<file path="config.mk">
export PLATFORM = ihp-sg13g2
export DESIGN_NAME = shift_unit_iter
export DESIGN_NICKNAME = d
export VERILOG_FILES = /design/src/rtl/shift_unit_iter.sv
export SDC_FILE = /design/constraint.sdc
export NUM_CORES = 1
export LEC_CHECK = 0
export ABC_AREA = 1
export BUFFER_PORTS_ARGS = -buffer_cell sg13g2_buf_2
export CORE_MARGIN = 22
export CORE_UTILIZATION = 56
export CTS_BUF_LIST = sg13g2_buf_2 sg13g2_buf_4 sg13g2_buf_8
export CTS_CLUSTER_SIZE = 8
export DETAILED_ROUTE_END_ITERATION = 6
export GPL_TIMING_DRIVEN = 0
export PLACE_DENSITY_LB_ADDON = 0.3
export SYNTH_ARGS = -nofsm -noshare
export SYNTH_HDL_FRONTEND = slang
export SYNTH_SLANG_ARGS = --single-unit
</file>
<file path="constraint.sdc">
create_clock -name clk -period 1.2 [get_ports clk]
set_input_delay 0.24 -clock clk [delete_from_list [all_inputs] [get_ports clk]]
set_output_delay 0.24 -clock clk [all_outputs]
set_load 0.01 [all_outputs]
</file>
<file path="src/rtl/shift_unit_iter.sv">
// shift_unit_iter: multi-cycle SLL/SRL/SRA/ROTR shifter that moves the operand
// by at most STEP bit positions per clock.
// Ports:
//   clk, reset      clock and synchronous active-high reset
//   start           request, accepted only while idle (busy == 0)
//   op              00 SLL, 01 SRL, 10 SRA, 11 ROTR
//   data_in, shamt  operand and shift amount, sampled on an accepted start
//   busy            high while the operation is shifting or finishing
//   done            one-cycle pulse marking result valid
//   result          shifted value, held until the next accepted start
module shift_unit_iter #(
    parameter int unsigned WIDTH   = 32,
    parameter int unsigned SHAMT_W = 5,
    parameter int unsigned STEP    = 1
) (
    input  logic               clk,
    input  logic               reset,
    input  logic               start,
    input  logic [1:0]         op,
    input  logic [WIDTH-1:0]   data_in,
    input  logic [SHAMT_W-1:0] shamt,
    output logic               busy,
    output logic               done,
    output logic [WIDTH-1:0]   result
);

    localparam logic [1:0] OP_SLL  = 2'b00;
    localparam logic [1:0] OP_SRL  = 2'b01;
    localparam logic [1:0] OP_SRA  = 2'b10;
    localparam logic [1:0] OP_ROTR = 2'b11;

    localparam logic [SHAMT_W-1:0] STEP_AMT = SHAMT_W'(STEP);

    typedef enum logic [1:0] {
        S_IDLE  = 2'd0,
        S_SHIFT = 2'd1,
        S_DONE  = 2'd2
    } state_t;

    state_t               state_q, state_d;
    logic [WIDTH-1:0]     result_q, result_d;
    logic [SHAMT_W-1:0]   rem_q, rem_d;
    logic [1:0]           op_q, op_d;
    logic                 busy_q, busy_d;
    logic                 done_q, done_d;

    logic [SHAMT_W-1:0]   k_c;
    logic [2*WIDTH-1:0]   rot_c;
    logic [WIDTH-1:0]     shifted_c;

    assign busy   = busy_q;
    assign done   = done_q;
    assign result = result_q;

    // Per-cycle step: never overshoot the remaining amount.
    assign k_c = (rem_q < STEP_AMT) ? rem_q : STEP_AMT;

    // Rotate via a doubled word so the low bits wrap into the top.
    assign rot_c = {result_q, result_q} >> k_c;

    // One partial shift of the working value by k_c.
    always_comb begin
        shifted_c = result_q;
        case (op_q)
            OP_SLL:  shifted_c = result_q << k_c;
            OP_SRL:  shifted_c = result_q >> k_c;
            OP_SRA:  shifted_c = $unsigned($signed(result_q) >>> k_c);
            OP_ROTR: shifted_c = rot_c[WIDTH-1:0];
            default: shifted_c = result_q;
        endcase
    end

    // State and datapath registers.
    always_ff @(posedge clk) begin
        if (reset) begin
            state_q  <= S_IDLE;
            result_q <= '0;
            rem_q    <= '0;
            op_q     <= OP_SLL;
            busy_q   <= 1'b0;
            done_q   <= 1'b0;
        end else begin
            state_q  <= state_d;
            result_q <= result_d;
            rem_q    <= rem_d;
            op_q     <= op_d;
            busy_q   <= busy_d;
            done_q   <= done_d;
        end
    end

    // Next-state logic.
    always_comb begin
        state_d = state_q;
        case (state_q)
            S_IDLE: begin
                if (start) begin
                    state_d = (shamt != '0) ? S_SHIFT : S_DONE;
                end
            end
            S_SHIFT: begin
                // Last step when what is left fits in one step.
                if (rem_q <= STEP_AMT) begin
                    state_d = S_DONE;
                end
            end
            S_DONE:  state_d = S_IDLE;
            default: state_d = S_IDLE;
        endcase
    end

    // Datapath and output next values; busy/done follow the next state.
    always_comb begin
        result_d = result_q;
        rem_d    = rem_q;
        op_d     = op_q;
        case (state_q)
            S_IDLE: begin
                if (start) begin
                    result_d = data_in;
                    rem_d    = shamt;
                    op_d     = op;
                end
            end
            S_SHIFT: begin
                result_d = shifted_c;
                rem_d    = rem_q - k_c;
            end
            default: ;
        endcase
        busy_d = (state_d != S_IDLE);
        done_d = (state_d == S_DONE);
    end

endmodule

</file>
-- After elaboration in Yosys (flattened, before gate mapping)
Cells that the tools add are included.
Widths: inputs -> output; s select.
- bits of input ports: 42
- word-level logic and storage cells: 36
- flip-flop bits (word level): 43
- output and inout port bits: 34
- reduce and logical (&&, ||, !) cells: 7
- equal/unequal tests: 6
- add/sub/neg operators: 1
- shifts and indexed selects: 4
- magnitude comparators: 2
- mux-type cells: 10
- operators by type and width (cell ; number):
    $pmux 32 s4 ; 1
    $pmux 32 s2 ; 1
    $shr 64x5->32 ; 1
    $mux 32 ; 1
    $shl 32x5->32 ; 1
    $shr 32x5->32 ; 1
    $sshr 32x5->32 ; 1
    $mux 5 ; 2
    $pmux 5 s2 ; 1
    $eq 2x2->1 const B ; 3
    $mux 2 ; 3
    $le 5x1->1 const B ; 1
    $lt 5x1->1 const B ; 1
    $reduce_bool 5->1 ; 1
    $sub 5x5->5 ; 1
    $eq 2x1->1 const B ; 2
    $logic_not 2->1 ; 2
    $pmux 2 s2 ; 1
    $reduce_and 2->1 ; 2
    $reduce_bool 2->1 ; 2
    $ne 2x2->1 const B ; 1

-- Depth between registers and ports, before layout
Gate-level depths: netlist of run 1.
- word-level depth: 5
- mapped depth: 10
- mapped depth without buffers: 9

-- Worst setup path after synthesis of run 1
No wires, ideal clock.
- kind: reg-to-reg
- start: reg state_q[1]
- end: reg result_q[0] (netlist: result[0])
- period minus slack after synthesis: 0.966 ns
- slack: 0.234 ns
- required time: 1.072 ns
- arrival: 0.838 ns
- buffers on the path: 2
- cell stages (with the launch flop): 11
- setup time: 0.128 ns
- cell sequence: dfrbpq_1 inv_2 nand2_1 inv_2 nor2_2 inv_2 o21ai_1 buf_2 buf_8 nand3_1 o21ai_1
- cells in the longest elaborated chain, start to end: 3
- elaborated cells between the ends (all ways): 6
- those cells by class: eq/ne: 2; mux: 1; reduce/logical: 3
- RTL lines (item ; line ; source):
    from (decl) ; 40 ; state_t state_q, state_d;
    from (signal assigned) ; 83 ; state_q <= state_d;
    $eq 2x1->1 / $logic_not 2->1 (equally long branches) ; 117 ; case (state_q)
    $reduce_bool 2->1 (no source line) / $ne 2x2->1 (equally long branches) ; n/a ;
    $reduce_and 2->1 (no source line) ; n/a ;
    to (signal assigned) ; 84 ; result_q <= result_d;
    to (decl) ; 41 ; logic [WIDTH-1:0] result_q, result_d;
Parallel ways exist; a longest one is shown, timed or not.
A chain may end at the register's enable or synchronous reset.

-- Worst setup path after layout of run 1
- start: reg state_q[0]
- end: reg result_q[21] (netlist: result[21])
Same word-level chain as after synthesis.

==> summary.md, run 1 <==
| Metric | Value |
|---|---|
| Status | finished clean |
| # IOs | 76 |
| Yosys Warn Count | 1 |
| Hpwl dp | 9680 um |
| Crit path required time | 1.31 ns |
| Hold Path Class | input pin to flip-flop |
| Sequential share of the synthesized area | 42.3% |
| Final setup fails | 0 |
| Setup TNS | 0 ns |
| R2r setup slk | 0.03 ns |
| Final antenna-violating net count | 0 |
| Clock Tree Root | buf_4 |
| Critical path class | flip-flop to flip-flop |
| CTS H-tree depth | 3 |
| Metal4 routed WL | 895 um |
| Total GRT Usage | 8.80% |
| Synthesized area per cell | 13.1 um^2 |
| DP Worst Slack | -0.237 ns |
| Gr ovfl total | 0 |
| Port bufs | 74 |
| CP Max Fanout | 8 |
| Per-cell routed wire length | 23.6 um |
| Final Max Slew Viols | 0 |
| Placed Cells | 509 |
| Reg2reg path depth | 10 |
| Syn Inst Count | 372 |
| Minimum clock period | 1.17 ns |
| Setup WS post-layout | 0.0299 ns |
| Clock transition at path regs | 0.05 ns |
| CTS tree | done |
| Routed Metal3 length | 5000 um |
| Hold_sp | shamt[4] |
| Worst hold path cell count | 3 |
| # DRC | 0 |
| First-pass GRT wire length | 18,900 um |
| Die width | 137 um |
| Most frequent cells in the layout | nand2_1, buf_2, nand3_1, tiehi, dfrbpq_1 |
| Share of cells above drive strength 1 | 26.3% |
| Design area | 6430 um^2 |
| Pwr dens | 596 nW/um^2 |
| Max-fanout violation count | 0 |
| Tap cell count | 0 |
| Fin cells | 539 |
| # diodes | 0 |
| Max clock buf depth | 2 |
| Crit Reg-Reg Endpoint | result[21] |
| Worst-margin pin slew | 0.276 ns |
| Largest net degree at the start of global routing | 9 |
| Placeable Area | 8450 um^2 |
| DR vias | 3,060 |
| Starting Density | 57.6% |
| Die ar. | 18,800 um^2 |
| Max Fclk | 0.855 GHz |
| DR iter-0 viols | 240 |
| Most common cell after layout, fill and taps aside | nand2_1 |
| Mapped cell area | 4870 um^2 |
| Die span in y | 137 um |
| Vias/cell | 5.68 |
| Setup crit end kind | flip-flop |
| Area Growth Syn to Fin | 32.1% |
| Largest area contributor in the netlist | dfrbpq_1 |
| Worst rel slew slack | 89.0% |
| TritonCTS Buffers | 9 |
| Top post-synthesis cells by area | dfrbpq_1, nand2_1, nand3_1 |
| Nets | 577 |
| Period utilization | 97.5% |
| Worst Hold End | rem_q[4] |
| Clk_skew | 0.00802 ns |
| Critical path arrival | 1.28 ns |
| Leak pwr | 163 nW |
| Peak supply drop | 7060 uV |
| Drt pass-1 iters | 4 |
| Core Rows | 24 |
| Dpl cell area | 6000 um^2 |
| Antenna violations before repair | 0 |
| Yosys cell types | 23 |
| Top cell type's share of synthesized area | 42.3% |
| Total power | 3.83 mW |
| Max cap viols | 0 |
| Hold buffer count at CTS | 0 |
| Reg2reg start | state_q[0] |
| Wire length on Metal2 | 6750 um |
| Clock latency on the worst-skew pair | 0.23 ns |
| Drt total wl | 12,700 um |
| Final hold violation count | 0 |
| Seq cells post-synth | 42 |
| # clock sinks | 42 |
| Vias in the first global route | 2,911 |
| Crit start category | flip-flop |
| Final Wtd Congestion | 0.534 |
[timing repair]
action                                  CTS  global route
pin swaps                                 6             9
endpoints found under the setup margin   29            34
setup buffers                             6             9
resized for setup                        17            24
[cells in the mapped netlist]
| master | instances |
|---|---|
| or2_1 | 1 |
| nand2_1 | 127 |
| inv_2 | 4 |
| nor2_1 | 8 |
| nor2_2 | 7 |
| dfrbpq_1 | 42 |
| nand3_1 | 81 |
| nor4_1 | 1 |
| a21oi_1 | 15 |
| buf_8 | 4 |
| buf_2 | 9 |
| nor2b_2 | 6 |
| nand2_2 | 3 |
| o21ai_1 | 17 |
| nor2b_1 | 10 |
| nand2b_1 | 7 |
| tiehi | 1 |
| a22oi_1 | 5 |
| buf_1 | 8 |
| buf_4 | 2 |
| inv_1 | 12 |
| a221oi_1 | 1 |
| nand3b_1 | 1 |
[worst max-delay path: stages, from the launching register on]
cell      delay [ns]
dfrbpq_1        0.21
inv_1           0.05
nor2_2          0.12
nand2_2         0.13
inv_4           0.07
buf_2           0.10
buf_4           0.13
nand2_1         0.08
nand3_1         0.06
nand2_1         0.06
nand2_1         0.04
[final cells by class]
cell class | instances | area (um^2)
fill | 414 | 2020
sequential | 42 | 2070
clock inverter | 6 | 32.7
timing repair buffer | 111 | 1080
clock buffer | 9 | 131
multi-input combinational | 290 | 2450
buffer | 23 | 269
inverter | 16 | 98.0
tie | 42 | 305
[where the power goes]
part	total [mW]	switching, mW	internal [mW]
Combinational	1.03	0.560	0.467
Sequential	2.17	0.0844	2.08
Clock	0.637	0.346	0.291
[state kept, by name, summed over array words and instances, names as in the netlist]
| name | cells |
|---|---|
| busy | 1 |
| op_q | 2 |
| rem_q | 5 |
| result | 32 |
| state_q | 2 |
[stage by stage]
stage	hold WS [ns]	util, %
6_report	0.218	76.1
5_1_grt	0.221	76.1
4_1_cts	0.194	74.0
3_5_place_dp	0.301	71.0
3_3_place_gp	0.296	69.1
2_1_floorplan	0.288	-
[metal layers]
metal   vias to the layer above  share of wire (%)  global-route usage (%)
Metal1                     1542                  -                       -
Metal3                      159                 39                    12.7
Metal2                     1354                 53                    23.5
Metal5                        -               0.44                       0
Metal4                        5                7.0                   0.417
[cell families (layout without fill, tap and decap cells)]
family / Yosys count / in the layout / synth area share, %
buffers and inverters: 39 / 165 / 7.34
flip-flops: 42 / 42 / 42.3
AND/OR/NAND/NOR: 252 / 252 / 42.9
other: 1 / 42 / 0.149
AO/OA/AOI/OAI: 38 / 38 / 7.38
[worst max-delay path by stage]
| stage | endpoint | slack, ns | cells past startpoint | startpoint |
|---|---|---|---|---|
| finish | result[21] | 0.03 | 10 | state_q[0] |
| global placement | result[18] | 0.05 | 8 | state_q[1] |
| global route | result[21] | -0.03 | 10 | state_q[0] |
| CTS | result[18] | 0.001 | 11 | state_q[1] |
| detailed placement | result[25] | -0.24 | 10 | rem_q[1] |
| floorplan | result[0] | 0.23 | 10 | state_q[1] |
No activity file was read; power rests on OpenSTA's default activity.
==> inputs of run 2 (changes only) <==
--- a/config.mk
+++ b/config.mk
@@ -6,10 +6,10 @@
 export NUM_CORES = 1
 export LEC_CHECK = 0
 export ABC_AREA = 1
-export BUFFER_PORTS_ARGS = -buffer_cell sg13g2_buf_2
+export BUFFER_PORTS_ARGS = -buffer_cell sg13g2_buf_4
 export CORE_MARGIN = 22
 export CORE_UTILIZATION = 56
-export CTS_BUF_LIST = sg13g2_buf_2 sg13g2_buf_4 sg13g2_buf_8
+export CTS_BUF_LIST = sg13g2_buf_2
 export CTS_CLUSTER_SIZE = 8
 export DETAILED_ROUTE_END_ITERATION = 6
 export GPL_TIMING_DRIVEN = 0
==> run 2 against run 1 <==
  * The run now ends with negative setup slack unresolved
  * Routed wire length increased by 11%
  * Worst hold slack got worse by 0.053 ns
  * Maximum frequency decreased by 6.0%
  * Global-route usage rose by 0.40 points
  * Critical endpoint is now result[5]
  * Register-to-register slack worse by 0.07 ns
  * Core utilization up 6.9 points
  * Sequential power barely moved
  * Clock-buffer cell count is the same
  * Combinational power grew 23%
  * Clock power shrank 21%
  * Power rose by 2.8%
==> summary.md, run 2 (synthesis results as in run 1) <==
| Metric | Value |
|---|---|
| Max-fanout violation count | 0 |
| Max Fclk | 0.803 GHz |
| Clock transition at path regs | 0.07 ns |
| Drt pass-1 iters | 5 |
| Clk_skew | 0.0135 ns |
| Core Rows | 24 |
| Clock latency on the worst-skew pair | 0.26 ns |
| Status | finished, violations left |
| Per-cell routed wire length | 25.8 um |
| Final Max Slew Viols | 0 |
| Most frequent cells in the layout | nand2_1, nand3_1, buf_4, tiehi, dfrbpq_1 |
| Drt total wl | 14,100 um |
| Fillcell total | 331 |
| # diodes | 0 |
| Failing checks | negative setup slack |
| Peak supply drop | 4300 uV |
| Vias/cell | 5.90 |
| # DRC | 0 |
| CP Max Fanout | 8 |
| Worst-margin pin slew | 0.279 ns |
| Leak pwr | 150 nW |
| Final core utilization | 82.9% |
| Hpwl dp | 10,000 um |
| CTS H-tree depth | 3 |
| Gr ovfl total | 0 |
| RSZ-0062 raised after global routing | true |
| Crit start category | flip-flop |
| Tap cell count | 0 |
| Pwr dens | 562 nW/um^2 |
| Max reg flops | 32 |
| Max clock buf depth | 2 |
| DR vias | 3,219 |
| Nets | 584 |
| Setup WS post-layout | -0.0446 ns |
| Vias in the first global route | 2,897 |
| Crit path required time | 1.34 ns |
| Placeable Area | 8450 um^2 |
| Most common cell after layout, fill and taps aside | nand2_1 |
| Setup TNS | -0.0446 ns |
| Clock Tree Root | buf_2 |
| Max cap viols | 0 |
| Die span in y | 137 um |
| Critical path arrival | 1.38 ns |
| # clock sinks | 42 |
| Final antenna-violating net count | 0 |
| Starting Density | 57.6% |
| Die width | 137 um |
| Critical path class | flip-flop to flip-flop |
| # IOs | 76 |
| Final setup fails | 1 |
| Minimum clock period | 1.24 ns |
| Port bufs | 74 |
| Largest net degree at the start of global routing | 9 |
| Final hold violation count | 0 |
| Period utilization | 104% |
| Final Wtd Congestion | 0.529 |
| Share of cells above drive strength 1 | 27.8% |
| Area Growth Syn to Fin | 43.9% |
| TritonCTS Buffers | 9 |
| Hold buffer count at CTS | 0 |
| Antenna violations before repair | 0 |
| Setup crit end kind | flip-flop |
| Hold Path Class | input pin to flip-flop |
| CTS tree | done |
| Worst rel slew slack | 88.9% |
| DR iter-0 viols | 337 |
| Total GRT Usage | 9.20% |
| First-pass GRT wire length | 19,600 um |
| Die ar. | 18,800 um^2 |
run 2: report_power, final:
part | internal [mW] | switching [mW]
logic | 0.657 | 0.612
registers | 2.07 | 0.0908
clock network | 0.164 | 0.341
total | 2.89 | 1.04
run 2: layout make-up:
type                    count  area [um^2]  area share [%]
inverters                  16         98.0            1.40
plain buffers              23          308            4.40
clock inverters             6         32.7           0.466
repair buffers            118         1650            23.6
clock buffers               9         81.6            1.17
multi-input cells         290         2460            35.1
flip-flops and latches     42         2070            29.6
tie cells                  42          305            4.35
run 2: per-stage QoR:
stage	area, um^2	hold slack (ns)	total power, mW	worst slack (ns)	cells
6_report	7010	0.164	3.94	-0.0446	546
5_1_grt	7010	0.130	4.09	-0.109	546
4_1_cts	6680	0.144	3.69	0.00548	534
3_5_place_dp	6400	0.305	3.14	-0.230	509
3_3_place_gp	6240	0.298	3.07	0.0603	487
2_1_floorplan	5170	0.288	2.71	0.234	413
run 2: worst max-delay path, cell delays in order (launching register included):
cell and delay [ns]:
dfrbpq_2 0.24, inv_1 0.08, nand3_1 0.15, o21ai_1 0.15, buf_4 0.16, buf_8 0.09
buf_16 0.07, nand3_1 0.13, nand2_2 0.06
run 2: path summary, 6_finish.rpt:
kind | startpoint | end | slack, ns | cells past startpoint
max | rem_q[0] | result[5] | -0.04 | 8
max reg2reg | rem_q[0] | result[5] | -0.04 | 8
min reg2reg | result[22] | result[22] | 0.32 | 2
min | shamt[4] | rem_q[4] | 0.16 | 3
run 2: layer usage:
layer,GRT usage (%),wire (um),vias up
Metal1,-,-,1554
Metal2,25.8,7330,1447
Metal3,12.7,5480,215
Metal4,0,1250,3
Metal5,0,40,-
run 2: timing repair:
item,in CTS,in global routing
endpoints found under the setup margin,30,32
gates resized for setup,22,36
setup buffers,10,13
pin swaps,5,15
==> inputs of run 3 (changes only) <==
--- a/config.mk
+++ b/config.mk
@@ -8,12 +8,13 @@
 export ABC_AREA = 1
 export BUFFER_PORTS_ARGS = -buffer_cell sg13g2_buf_4
 export CORE_MARGIN = 22
-export CORE_UTILIZATION = 56
+export CORE_UTILIZATION = 51
 export CTS_BUF_LIST = sg13g2_buf_2
 export CTS_CLUSTER_SIZE = 8
 export DETAILED_ROUTE_END_ITERATION = 6
 export GPL_TIMING_DRIVEN = 0
 export PLACE_DENSITY_LB_ADDON = 0.3
+export RECOVER_POWER = 25
 export SYNTH_ARGS = -nofsm -noshare
 export SYNTH_HDL_FRONTEND = slang
 export SYNTH_SLANG_ARGS = --single-unit
==> constraint.sdc (replaced) <==
create_clock -name clk -period 1.3 [get_ports clk]
set_input_delay 0.26 -clock clk [delete_from_list [all_inputs] [get_ports clk]]
set_output_delay 0.26 -clock clk [all_outputs]
set_load 0.01 [all_outputs]
==> run 3 against run 2 <==
  * Largest power group unchanged
  * Via count is 7.4% lower
  * Register-to-register slack improved by 0.10 ns
  * Final cell count shrank 1.6%
  * The run now ends clean
  * First-iteration DRC count fell by 42%
  * Core utilization down 11 points
  * Global-route usage decreased by 0.54 points
  * Highest routed layer unchanged
  * Critical path depth rose by 2
  * Power decreased by 14%
  * Sequential power fell by 8%
==> summary.md, run 3 (synthesis results as in run 1) <==
| Metric | Value |
|---|---|
| CP Max Fanout | 7 |
| CTS tree | done |
| Drt total wl | 12,900 um |
| Clk_skew | 0.0150 ns |
| TritonCTS Buffers | 9 |
| Leak pwr | 199 nW |
| Clock latency on the worst-skew pair | 0.27 ns |
| Period utilization | 95.7% |
| Placeable Area | 9210 um^2 |
| Port bufs | 74 |
| Setup WS post-layout | 0.0565 ns |
| Wire length on Metal2 | 6480 um |
| Tap cell count | 0 |
| Final antenna-violating net count | 0 |
| DR vias | 2,980 |
| Final Wtd Congestion | 0.522 |
| Core Rows | 25 |
| Gr ovfl total | 0 |
| First-pass GRT wire length | 19,100 um |
| Max cap viols | 0 |
| Share of cells above drive strength 1 | 21.8% |
| Crit path required time | 1.44 ns |
| Hpwl dp | 10,100 um |
| Worst-margin pin slew | 0.252 ns |
| Register area | 2060 um^2 |
| Area Growth Syn to Fin | 36.0% |
| Vias in the first global route | 2,938 |
| Die span in y | 142 um |
| Hold WS | 0.193 ns |
| # IOs | 76 |
| Hold buffer count at CTS | 0 |
| Final core utilization | 71.9% |
| DP Worst Slack | -0.109 ns |
| Vias/cell | 5.55 |
| Die ar. | 20,100 um^2 |
| Setup TNS | 0 ns |
| Routed Metal3 length | 5560 um |
| CTS H-tree depth | 3 |
| Max clock buf depth | 2 |
| Clock Tree Root | buf_2 |
| Crit start category | flip-flop |
| Critical path class | flip-flop to flip-flop |
| Total GRT Usage | 8.66% |
| DR iter-0 viols | 196 |
| Most frequent cells in the layout | nand2_1, nand3_1, buf_4, tiehi, dfrbpq_1 |
| Drt pass-1 iters | 4 |
| Fillcell total | 482 |
| Total power | 3.38 mW |
| Max Fclk | 0.804 GHz |
| Starting Density | 52.9% |
| Worst rel slew slack | 89.9% |
| Clock transition at path regs | 0.06 ns |
| Hold Path Class | input pin to flip-flop |
| Minimum clock period | 1.24 ns |
| Antenna violations before repair | 0 |
| Nets | 575 |
| Peak supply drop | 11,900 uV |
| Final Max Slew Viols | 0 |
| Area taken by multi-input logic gates | 2450 um^2 |
| # diodes | 0 |
| Status | finished clean |
| # DRC | 0 |
| Metal4 routed WL | 759 um |
| Pwr dens | 510 nW/um^2 |
| Final hold violation count | 0 |
| Setup crit end kind | flip-flop |
| Final setup fails | 0 |
| # clock sinks | 42 |
| Die width | 142 um |
| Per-cell routed wire length | 23.9 um |
| Most common cell after layout, fill and taps aside | nand2_1 |
| Max-fanout violation count | 0 |
| Largest net degree at the start of global routing | 11 |
| Critical path arrival | 1.39 ns |
| Max reg flops | 32 |
run 3: final timing paths:
kind	from	endpoint	slack, ns	depth (start not counted)
setup / recovery	rem_q[3]	result[12]	0.06	10
hold / removal	shamt[4]	rem_q[4]	0.19	3
setup reg to reg	rem_q[3]	result[12]	0.06	10
hold reg to reg	result[5]	result[5]	0.32	2
run 3: final cells by class:
| class | count | share of cell area [%] |
|---|---|---|
| plain buffers | 23 | 4.05 |
| clock buffers | 9 | 1.23 |
| clock inverters | 6 | 0.493 |
| inverters | 16 | 1.48 |
| multi-input cells | 290 | 36.9 |
| flip-flops and latches | 42 | 31.2 |
| tie cells | 42 | 4.60 |
| repair buffers | 109 | 20.1 |
run 3: critical path: stages, from the launching register on:
cell and delay, ns:
dfrbpq_1 0.21, nor2_2 0.10, buf_1 0.10, nand2_2 0.07, nor2_2 0.11, buf_1 0.21, nor2b_1 0.09, nand2_1 0.05
nand3_1 0.09, nand2_1 0.05, nand2_1 0.05
run 3: layer usage:
layer / track usage, % / part of all wire, % / vias to the layer above
Metal1: - / - / 1543
Metal2: 22.7 / 50 / 1307
Metal3: 13.1 / 43 / 126
Metal4: 0 / 5.9 / 4
Metal5: 0 / 0.41 / -
run 3: report_power, final:
group          switching, mW  internal, mW
clock                  0.303         0.151
sequential            0.0802          1.91
combinational          0.499         0.436
total                  0.882          2.50
run 3: timing repair:
action,in CTS,in global routing
gates resized for setup,9,12
setup buffers,1,12
pin swaps,1,5
endpoints found under the setup margin,32,31
run 3: metrics by stage:
step	area, um^2	instances
finish	6620	537
global route	6620	537
CTS	6530	524
detailed placement	6390	508
global placement	6240	487
floorplan	5170	413
